===== config.mk =====
export PLATFORM = asap7
export DESIGN_NAME = display_scan_mux
export DESIGN_NICKNAME = d
export VERILOG_FILES = /design/src/rtl/disp_pkg.sv /design/src/rtl/hex_to_seg7.sv /design/src/rtl/display_scan_mux.sv
export SDC_FILE = /design/constraint.sdc
export NUM_CORES = 1
export LEC_CHECK = 0
export BUFFER_PORTS_ARGS = -buffer_cell BUFx4_ASAP7_75t_R
export CORE_ASPECT_RATIO = 0.8
export CORE_MARGIN = 3
export CORE_UTILIZATION = 52
export CORNER = BC
export CTS_CLUSTER_SIZE = 10
export DETAILED_ROUTE_END_ITERATION = 10
export GPL_ROUTABILITY_DRIVEN = 0
export PLACE_DENSITY_LB_ADDON = 0.05
export SLEW_MARGIN = 20
export SYNTH_ARGS = -nofsm -noshare
export SYNTH_HDL_FRONTEND = slang
export SYNTH_SLANG_ARGS = --single-unit
export TNS_END_PERCENT = 20

===== constraint.sdc =====
# times in ps, capacitances in fF
create_clock -name clk -period 240 [get_ports clk]
set_input_delay 24 -clock clk [delete_from_list [all_inputs] [get_ports clk]]
set_output_delay 24 -clock clk [all_outputs]
set_load 2 [all_outputs]

===== src/rtl/disp_pkg.sv =====
// Shared types and glyph table for the multiplexed 7-segment display.
// Segment bit order is {g,f,e,d,c,b,a}, active-high.
package disp_pkg;

    typedef enum logic {
        BLANK = 1'b0,
        SHOW  = 1'b1
    } state_t;

    localparam logic [6:0] SEG_OFF = 7'h00;

    // Index 15 is leftmost in the concatenation.
    localparam logic [15:0][6:0] SEG_HEX = {
        7'h71, 7'h79, 7'h5E, 7'h39,
        7'h7C, 7'h77, 7'h6F, 7'h7F,
        7'h07, 7'h7D, 7'h6D, 7'h66,
        7'h4F, 7'h5B, 7'h06, 7'h3F
    };

endpackage


===== src/rtl/hex_to_seg7.sv =====
// Combinational hex nibble to active-high 7-segment glyph.
// Polarity is left to the caller.
module hex_to_seg7
    import disp_pkg::*;
(
    input  logic [3:0] nib,
    output logic [6:0] seg
);

    assign seg = SEG_HEX[nib];

endmodule


===== src/rtl/display_scan_mux.sv =====
// N-digit 7-segment scan multiplexer with anti-ghosting blank interval.
// Define DISPLAY_LZB_EN to enable leading-zero blanking.
module display_scan_mux
    import disp_pkg::*;
#(
    parameter int N_DIGITS     = 4,
    parameter int BLANK_CYCLES = 16,
    parameter int SEG_ACT_LOW  = 1,
    parameter int AN_ACT_LOW   = 1
) (
    input  logic                  clk,
    input  logic                  rst,
    input  logic                  scan_clk,
    input  logic                  en,
    input  logic [4*N_DIGITS-1:0] value,
    input  logic [N_DIGITS-1:0]   dp,
    output logic [N_DIGITS-1:0]   an,
    output logic [6:0]            seg,
    output logic                  dp_out,
    output logic                  frame_start
);

    localparam int BL = (BLANK_CYCLES < 1) ? 1 : BLANK_CYCLES;
    localparam int CW = (BL > 1) ? $clog2(BL) : 1;
    localparam int IW = $clog2(N_DIGITS);

    localparam logic [CW-1:0] CNT_LAST = CW'(BL - 1);
    localparam logic [IW-1:0] IDX_LAST = IW'(N_DIGITS - 1);

    localparam logic [6:0] SEG_POL = (SEG_ACT_LOW != 0) ? 7'h7F : 7'h00;
    localparam logic       DP_POL  = (SEG_ACT_LOW != 0);
    localparam logic [N_DIGITS-1:0] AN_POL =
        (AN_ACT_LOW != 0) ? {N_DIGITS{1'b1}} : {N_DIGITS{1'b0}};

    logic s1, s2, s3;
    logic step;

    state_t                state_q, state_d;
    logic [IW-1:0]         idx_q, idx_d;
    logic [CW-1:0]         cnt_q, cnt_d;
    logic [4*N_DIGITS-1:0] val_q, val_d;
    logic [N_DIGITS-1:0]   dpl_q, dpl_d;
    logic                  fs_d;

    logic [3:0]            nib;
    logic [6:0]            glyph;
    logic                  lz_blank;
    logic [N_DIGITS-1:0]   an_d;
    logic [6:0]            seg_d;
    logic                  dp_d;

    assign step = s2 & ~s3;

    always_comb begin
        state_d = state_q;
        idx_d   = idx_q;
        cnt_d   = cnt_q;
        val_d   = val_q;
        dpl_d   = dpl_q;
        fs_d    = 1'b0;
        if (!en) begin
            state_d = BLANK;
            cnt_d   = '0;
        end else begin
            unique case (state_q)
                BLANK: begin
                    if (cnt_q == CNT_LAST) begin
                        state_d = SHOW;
                        cnt_d   = '0;
                    end else begin
                        cnt_d = cnt_q + CW'(1);
                    end
                end
                SHOW: begin
                    if (step) begin
                        state_d = BLANK;
                        cnt_d   = '0;
                        if (idx_q == IDX_LAST) begin
                            // Latch only on wrap so a frame is never torn
                            idx_d = '0;
                            val_d = value;
                            dpl_d = dp;
                            fs_d  = 1'b1;
                        end else begin
                            idx_d = idx_q + IW'(1);
                        end
                    end
                end
            endcase
        end
    end

    // Outputs are decoded from the next state so they line up with it
    assign nib = val_d[{idx_d, 2'b00} +: 4];

    hex_to_seg7 u_dec (
        .nib (nib),
        .seg (glyph)
    );

    always_comb begin
`ifdef DISPLAY_LZB_EN
        lz_blank = (idx_d != '0) && ((val_d >> {idx_d, 2'b00}) == '0);
`else
        lz_blank = 1'b0;
`endif
        an_d  = AN_POL;
        seg_d = SEG_POL ^ SEG_OFF;
        dp_d  = DP_POL;
        if (state_d == SHOW) begin
            an_d = AN_POL ^ (N_DIGITS'(1) << idx_d);
            if (!lz_blank) begin
                seg_d = SEG_POL ^ glyph;
            end
            dp_d = DP_POL ^ dpl_d[idx_d];
        end
    end

    always_ff @(posedge clk or negedge rst) begin
        if (!rst) begin
            s1          <= 1'b0;
            s2          <= 1'b0;
            s3          <= 1'b0;
            state_q     <= BLANK;
            idx_q       <= '0;
            cnt_q       <= '0;
            val_q       <= '0;
            dpl_q       <= '0;
            an          <= AN_POL;
            seg         <= SEG_POL ^ SEG_OFF;
            dp_out      <= DP_POL;
            frame_start <= 1'b0;
        end else begin
            s1          <= scan_clk;
            s2          <= s1;
            s3          <= s2;
            state_q     <= state_d;
            idx_q       <= idx_d;
            cnt_q       <= cnt_d;
            val_q       <= val_d;
            dpl_q       <= dpl_d;
            an          <= an_d;
            seg         <= seg_d;
            dp_out      <= dp_d;
            frame_start <= fs_d;
        end
    end

endmodule


==> results of run 1 <==
-- through the flow --
step           TNS (ps)  instance area, um2  setup slack (ps)  instances  power [mW]
2_1_floorplan    -84.00               35.02            -20.53        267      0.2952
3_3_place_gp     -58.07               42.84            -12.95        383      0.3298
3_5_place_dp     -73.16               42.84            -14.54        383      0.3308
4_1_cts          -67.10               44.41            -14.74        401      0.4812
5_1_grt          -152.1               45.14            -24.80        411      0.4993
6_report         -79.62               45.14            -15.06        411      0.4835
-- synth_stat cells --
| cell type | count |
|---|---|
| AND2x2 | 9 |
| AND3x1 | 8 |
| OAI22x1 | 3 |
| XNOR2x1 | 1 |
| INVx2 | 4 |
| BUFx2 | 4 |
| OA21x2 | 20 |
| OR4x1 | 2 |
| NOR3x1 | 1 |
| AOI21x1 | 6 |
| DFFASRHQNx1 | 43 |
| OAI21x1 | 2 |
| OR5x1 | 4 |
| AND4x1 | 3 |
| NAND2x1 | 16 |
| OR3x1 | 9 |
| OA22x2 | 1 |
| OA211x2 | 5 |
| MAJx2 | 1 |
| AND5x1 | 3 |
| TIEHIx1 | 1 |
| AO21x1 | 15 |
| AOI211x1 | 4 |
| AO211x2 | 1 |
| INVx1 | 31 |
| OR2x2 | 7 |
| XNOR2x2 | 2 |
| BUFx3 | 2 |
| OR4x2 | 1 |
| BUFx6f | 2 |
| AO221x1 | 5 |
| NOR2x1 | 9 |
-- power by group --
part / internal [mW] / switching, mW
combinational: 0.0535 / 0.0463
clock: 0.0646 / 0.0877
sequential: 0.224 / 0.00699
-- worst max path at each step --
stage / from / end / depth (start not counted)
after detailed placement: s3 / seg[0] / 9
final: s3 / seg[3] / 8
after global placement: s3 / seg[3] / 8
after floorplan: idx_q[1] / seg[3] / 9
after global routing: state_q / seg[1] / 8
after CTS: state_q / seg[1] / 8
-- critical path, delay by kind of cell, from the launching register on --
family	cells	cell delay, ps
AND/OR/NAND/NOR	4	114
flip-flops	1	50
AO/OA/AOI/OAI	2	47
buffers and inverters	2	39
-- cell usage in the layout (no fill, tap or decap), types with 8 or more instances in the layout --
master        n
DFFASRHQNx1  43
BUFx4        36
BUFx3        38
BUFx2        23
NOR2x1        9
AND2x2        9
OA21x2       20
AO21x1       15
NAND2x1      16
INVx1        30
AND3x1        8
OR3x1         8
TIEHIx1      43
-- metal layers --
layer,global-route usage [%],part of all wire [%],vias up
M7,0,0,-
M3,7.179,46,109
M5,1.583,4.8,0
M4,2.312,10,29
M1,-,-,993
M6,0,0,0
M2,8.951,39,1328
-- repair_timing --
| action | in CTS | in global routing |
|---|---|---|
| setup buffers | 2 | 0 |
| hold buffers | 7 | 10 |
| pin swaps | 6 | 2 |
| hold endpoints to repair | 26 | 10 |
| resized for setup | 4 | 0 |
| setup endpoints to repair | 8 | 8 |
| gates cloned | 1 | 0 |
-- state kept, by name, indices dropped and copies added (netlist names) --
| signal | count |
|---|---|
| s1 | 1 |
| cnt_q | 4 |
| frame_start | 1 |
| state_q | 1 |
| s3 | 1 |
| val_q | 16 |
| seg | 7 |
| s2 | 1 |
| idx_q | 2 |
| dpl_q | 4 |
| dp_out | 1 |
| an | 4 |
-- cell type report --
cell class                 count  area [um2]
sequential                    43       16.30
tie                           43       1.881
tap                           50       1.458
clock buffer                   7      0.6707
fill                         316       14.64
timing repair buffer          94       8.675
inverter                      35       1.618
clock inverter                 1     0.08748
multi-input combinational    138       14.45
-- cells by family after synthesis --
logic type / count (synthesis)
AO/OA/AOI/OAI: 62
XOR/XNOR: 3
adder cells (fa/ha/maj): 1
buffers and inverters: 43
flip-flops: 43
other: 1
AND/OR/NAND/NOR: 72
==> impl_metrics.yaml, run 1 <==
worst_setup_path:
  cp.arrival_ps: 293
  r2r_slack_ps: -15
  worstPathCellList: "INVx1 > OR5x1 > BUFx3 > OA211x2 > OAI22x1 > NOR2x1 > AND2x2 > OR5x1"
  cp-end-kind: "register"
  r2r_end: "seg[3]"
  cp_slowest_cell: "DFFASRHQNx1"
  r2r_cells: 8
  critPathMaxStageDelay_ps: 50
  critPathKind: "reg2reg"
  r2r_start: "s3"
  start_kind: "register"
  path_max_fanout: 7
  cp.required_ps: 278
  crit_top_cell: "OR5x1"
clock_tree:
  cts_tree: "done"
  cts_buffers: 5
  htree_levels: 2
  root_buffer: "BUFx2"
  clock_latency_ps: 40
  path_clk_slew_ps: 29
  cts_sinks: 43
  ctsLongestPathBuffers: 2
hold_path:
  hold_end: "dpl_q[0]"
  holdCritPathClass: "in2reg"
  hold_start: "dp[0]"
  min_path_cells: 3
synth:
  seq_area_frac_synth_pct: 49.23
  synth_compound_area_share_pct: 21.49
  syn_area_per_cell_um2: 0.1472
  syn-instance-count: 225
  netlist_area_um2: 33.11
  post_synth_fa_ha_maj_area_fraction_pct: 0.3963
  synth_top_area_share_pct: 49.23
  synth_comb_area_leader: "compound AO/OA/AOI/OAI gates"
  yosys.area.top_type: "DFFASRHQNx1"
  synthTopCellsByArea: "DFFASRHQNx1, OA21x2, NAND2x1"
  synthXorXnorAreaFrac_pct: 1.497
  synth_cell_types: 32
  synthSimpleGateAreaFrac_pct: 20.17
  ys_warn_count: 1
  ys_ff_latch: 43
global_routing:
  grt_overflow: 0
  grtUsageTotal_pct: 4.079
  grt_max_degree: 44
  grt_pass1_wl_um: 1075
  grt_pass1_vias: 2246
sta:
  setup_viol: 8
  timing.hold.ws_ps: 2.904
  fmax_ghz: 3.921
  rsz0062_at_grt: "yes"
  worst_slew_pin_slew_ps: 85.91
  fin_ws_ps: -15.06
  period_share_pct: 106.3
  maxSlewViolCount: 0
  max_slew_margin_pct: 73.15
  worst_clock_skew_ps: 3.808
  hold_viol_final: 0
  min_period_ps: 255.1
finish:
  drive_above_1_share_pct: 43.21
  num-nets-final: 384
  final_core_util_pct: 75.51
  diodes: 0
  area_growth_pct: 36.33
die:
  io_pins: 37
  die_h_um: 13.14
  core_area_um2: 59.78
  rows: 25
  die_x_um: 14.92
  start_util_pct: 55.39
  dieArea_um2: 196.0
flow_run:
  max_cap_violations: 0
place:
  numPortBuffers: 36
  place.detailed.hpwl_um: 528.8
status:
  outcome: "finished, violations left"
  failed_checks: "negative setup slack"
drt:
  wl_m4_um: 69
  routed_via_density: 5.983
  wl_m2_um: 262
  wl_m3_um: 305
  drcViolationCount: 0
  vias: 2459
  wl_per_cell_um: 1.630
  postRouteAntennaNets: 0
  dr.pass1.iters: 3
  drtIter0Drc: 68
  routed_wl_um: 670
pwr:
  ir_drop_uv: 2710
  p_per_area_mw_per_mm2: 10710
  power.leakage_nw: 26.72
Note: power is estimated with default switching activity, not from simulation.
==> inputs of run 2 (changes only) <==
--- a/config.mk
+++ b/config.mk
@@ -5,10 +5,11 @@
 export SDC_FILE = /design/constraint.sdc
 export NUM_CORES = 1
 export LEC_CHECK = 0
+export ABC_AREA = 1
 export BUFFER_PORTS_ARGS = -buffer_cell BUFx4_ASAP7_75t_R
 export CORE_ASPECT_RATIO = 0.8
 export CORE_MARGIN = 3
-export CORE_UTILIZATION = 52
+export CORE_UTILIZATION = 53
 export CORNER = BC
 export CTS_CLUSTER_SIZE = 10
 export DETAILED_ROUTE_END_ITERATION = 10
==> run 2 against run 1 <==
The run still ends with negative setup slack unresolved. Clock skew is 0.18 ps higher. Global-route usage is 0.52 points higher. Design area is 19% higher. Count of clock-buffer cells in the layout stayed put. Synthesized cell count is 34% higher. Synthesized area is 23% higher. Critical path depth is 3 higher. Power is 6.1% lower. Sequential share of layout area is 5.7 points lower. Sequential power is 3% lower. Setup slack worse by 0.22 ps.
==> impl_metrics.yaml, run 2 <==
drt:
  routed_wl_um: 817
  drtIter0Drc: 41
  drcViolationCount: 0
  wl_per_cell_um: 1.664
  dr.pass1.iters: 4
  postRouteAntennaNets: 0
  routed_via_density: 5.949
  vias: 2921
sta:
  final.setup.tns_ps: -93.06
  rsz0062_at_grt: "yes"
  hold_viol_final: 0
  worst_slew_pin_slew_ps: 89.58
  period_share_pct: 106.4
  maxSlewViolCount: 0
  max_slew_margin_pct: 72.01
  fin_ws_ps: -15.28
  fmax_ghz: 3.917
  setup_viol: 7
  worst_clock_skew_ps: 3.988
  min_period_ps: 255.3
place:
  place.detailed.hpwl_um: 648.3
  dp.cells: 467
  numPortBuffers: 36
  place_ws_ps: -9.832
synth:
  synth_common_cells: "INVx1, DFFASRHQNx1, NAND2x1"
  ys_ff_latch: 43
  synth_top_area_share_pct: 40.13
  synthArstFlopShare_pct: 100.0
  synth_compound_area_share_pct: 26.42
  synth_comb_area_leader: "compound AO/OA/AOI/OAI gates"
  netlist_area_um2: 40.62
  synthTopCellsByArea: "DFFASRHQNx1, AOI21x1, OAI21x1"
  synth_cell_types: 25
  ys_warn_count: 1
  synth.most_common_cell: "INVx1"
  synthFlopType: "DFFASRHQNx1"
  syn-instance-count: 301
  seq_area_frac_synth_pct: 40.13
  post_synth_fa_ha_maj_area_fraction_pct: 0
  syn_area_per_cell_um2: 0.1350
  synthXorXnorAreaFrac_pct: 0.3948
  synthSimpleGateAreaFrac_pct: 23.12
  yosys.area.top_type: "DFFASRHQNx1"
pwr:
  power.leakage_nw: 36.03
  ir_drop_uv: 4218
  power.total_uw: 454.2
  p_per_area_mw_per_mm2: 8481
global_routing:
  grtUsageTotal_pct: 4.597
  grt_pass1_wl_um: 1326
  grt_max_degree: 44
  grt_pass1_vias: 2686
  grt_overflow: 0
die:
  dieArea_um2: 218.3
  rows: 28
  die_h_um: 13.83
  core_area_um2: 73.48
  io_pins: 37
  die_x_um: 15.79
  start_util_pct: 55.28
status:
  failed_checks: "negative setup slack"
  outcome: "finished, violations left"
hold_path:
  holdCritPathClass: "in2async"
worst_setup_path:
  crit_top_cell: "NOR2x2"
  critPathMaxStageDelay_ps: 50
  path_buf_inv: 3
  worstPathCellList: "INVx2 > NOR2x2 > NAND3x2 > XOR2x2 > INVx5 > AOI21x1 > NOR2x2 > INVx4 > OAI21x1 > NAND2x1 > AO21x1"
  cp.required_ps: 267
  r2r_slack_ps: -15
  r2r_end: "seg[2]"
  path_max_fanout: 7
  cp-end-kind: "register"
  r2r_cells: 11
  cp_slowest_cell: "DFFASRHQNx1"
  r2r_start: "s3"
  critPathKind: "reg2reg"
  cp.arrival_ps: 282
  critPathTopFamily: "simple AND/OR/NAND/NOR gates"
  start_kind: "register"
finish:
  reg.largest.list: "val_q (16), seg (7)"
  drive_above_1_share_pct: 31.26
  regMostFlops: "val_q"
  final_core_util_pct: 72.88
  area_growth_pct: 31.84
  largest_reg_flops: 16
  mostFrequentLayoutCells: "INVx1, BUFx3, DFFASRHQNx1, TIEHIx1, NAND2x1"
  diodes: 0
  final_common_cell: "INVx1"
  num-nets-final: 458
  fin_cells: 491
clock_tree:
  cts_buffers: 5
  cts_sinks: 43
  htree_levels: 2
  path_clk_slew_ps: 29
  cts_tree: "done"
  root_buffer: "BUFx2"
  clock_latency_ps: 40
  ctsLongestPathBuffers: 2
flow_run:
  max_cap_violations: 0
[run 2: changes by cell type after synthesis, moves of 12 or more]
cell     change
NAND2x1     +22
OA21x2      -12
OAI21x1     +34
INVx1       +26
AOI21x1     +30
NOR3x1      +12
[run 2: power by group]
group | total (mW) | switching, mW | internal (mW) | leakage, nW
Clock | 0.167 | 0.0893 | 0.0778 | 0.647
Sequential | 0.224 | 0.00732 | 0.217 | 5.14
Combinational | 0.0631 | 0.0333 | 0.0298 | 30.2
Total | 0.454 | 0.130 | 0.324 | 36.0
[run 2: worst reg2reg max path, delay by kind of cell, from the launching register on]
kind            cells  stage delay [ps]
buf+inv             3               40
simple gates        4               65
flops               1               50
xor+xnor            1               42
compound gates      3               46
[run 2: layer usage]
layer | GRT usage [%] | wire [um]
M2 | 10.82 | 317
M4 | 1.749 | 78
M6 | 0 | 0
M3 | 8.464 | 394
M7 | 0 | 0
M5 | 1.355 | 26
[run 2: final cells by class]
| class | count | area (um2) |
|---|---|---|
| tap | 56 | 1.633 |
| timing repair buffer | 97 | 9.521 |
| clock inverter | 1 | 0.07290 |
| clock buffer | 7 | 0.7727 |
| fill | 417 | 19.93 |
| multi-input combinational | 181 | 20.40 |
| tie | 43 | 1.881 |
| sequential | 43 | 16.30 |
| inverter | 63 | 2.974 |
[run 2: stage by stage]
stage | area [um2] | hold slack, ps
final | 53.55 | 3.308
after global routing | 53.55 | 1.239
after CTS | 52.91 | 0.1489
after detailed placement | 51.07 | 30.42
after global placement | 51.07 | 30.43
after floorplan | 42.59 | -1.792
[run 2: what timing repair did]
action                                  CTS  global route
hold endpoints to repair                 33             1
setup buffers                             6             5
hold buffers                              4             1
resized for setup                         1             4
pin swaps                                 6             4
endpoints found under the setup margin    7             8
[run 2: cells by family after synthesis]
family          count (synthesis)
buf+inv                        76
simple gates                   83
compound gates                 97
flops                          43
xor+xnor                        1
other cells                     1
[run 2: worst max path at each step]
stage                  from      to  depth (start not counted)
detailed placement  state_q  seg[1]                         10
finish                   s3  seg[2]                         11
floorplan                s3  seg[2]                         11
CTS                 state_q  seg[3]                         11
global placement    state_q  seg[1]                         10
global route             s3  seg[3]                         11
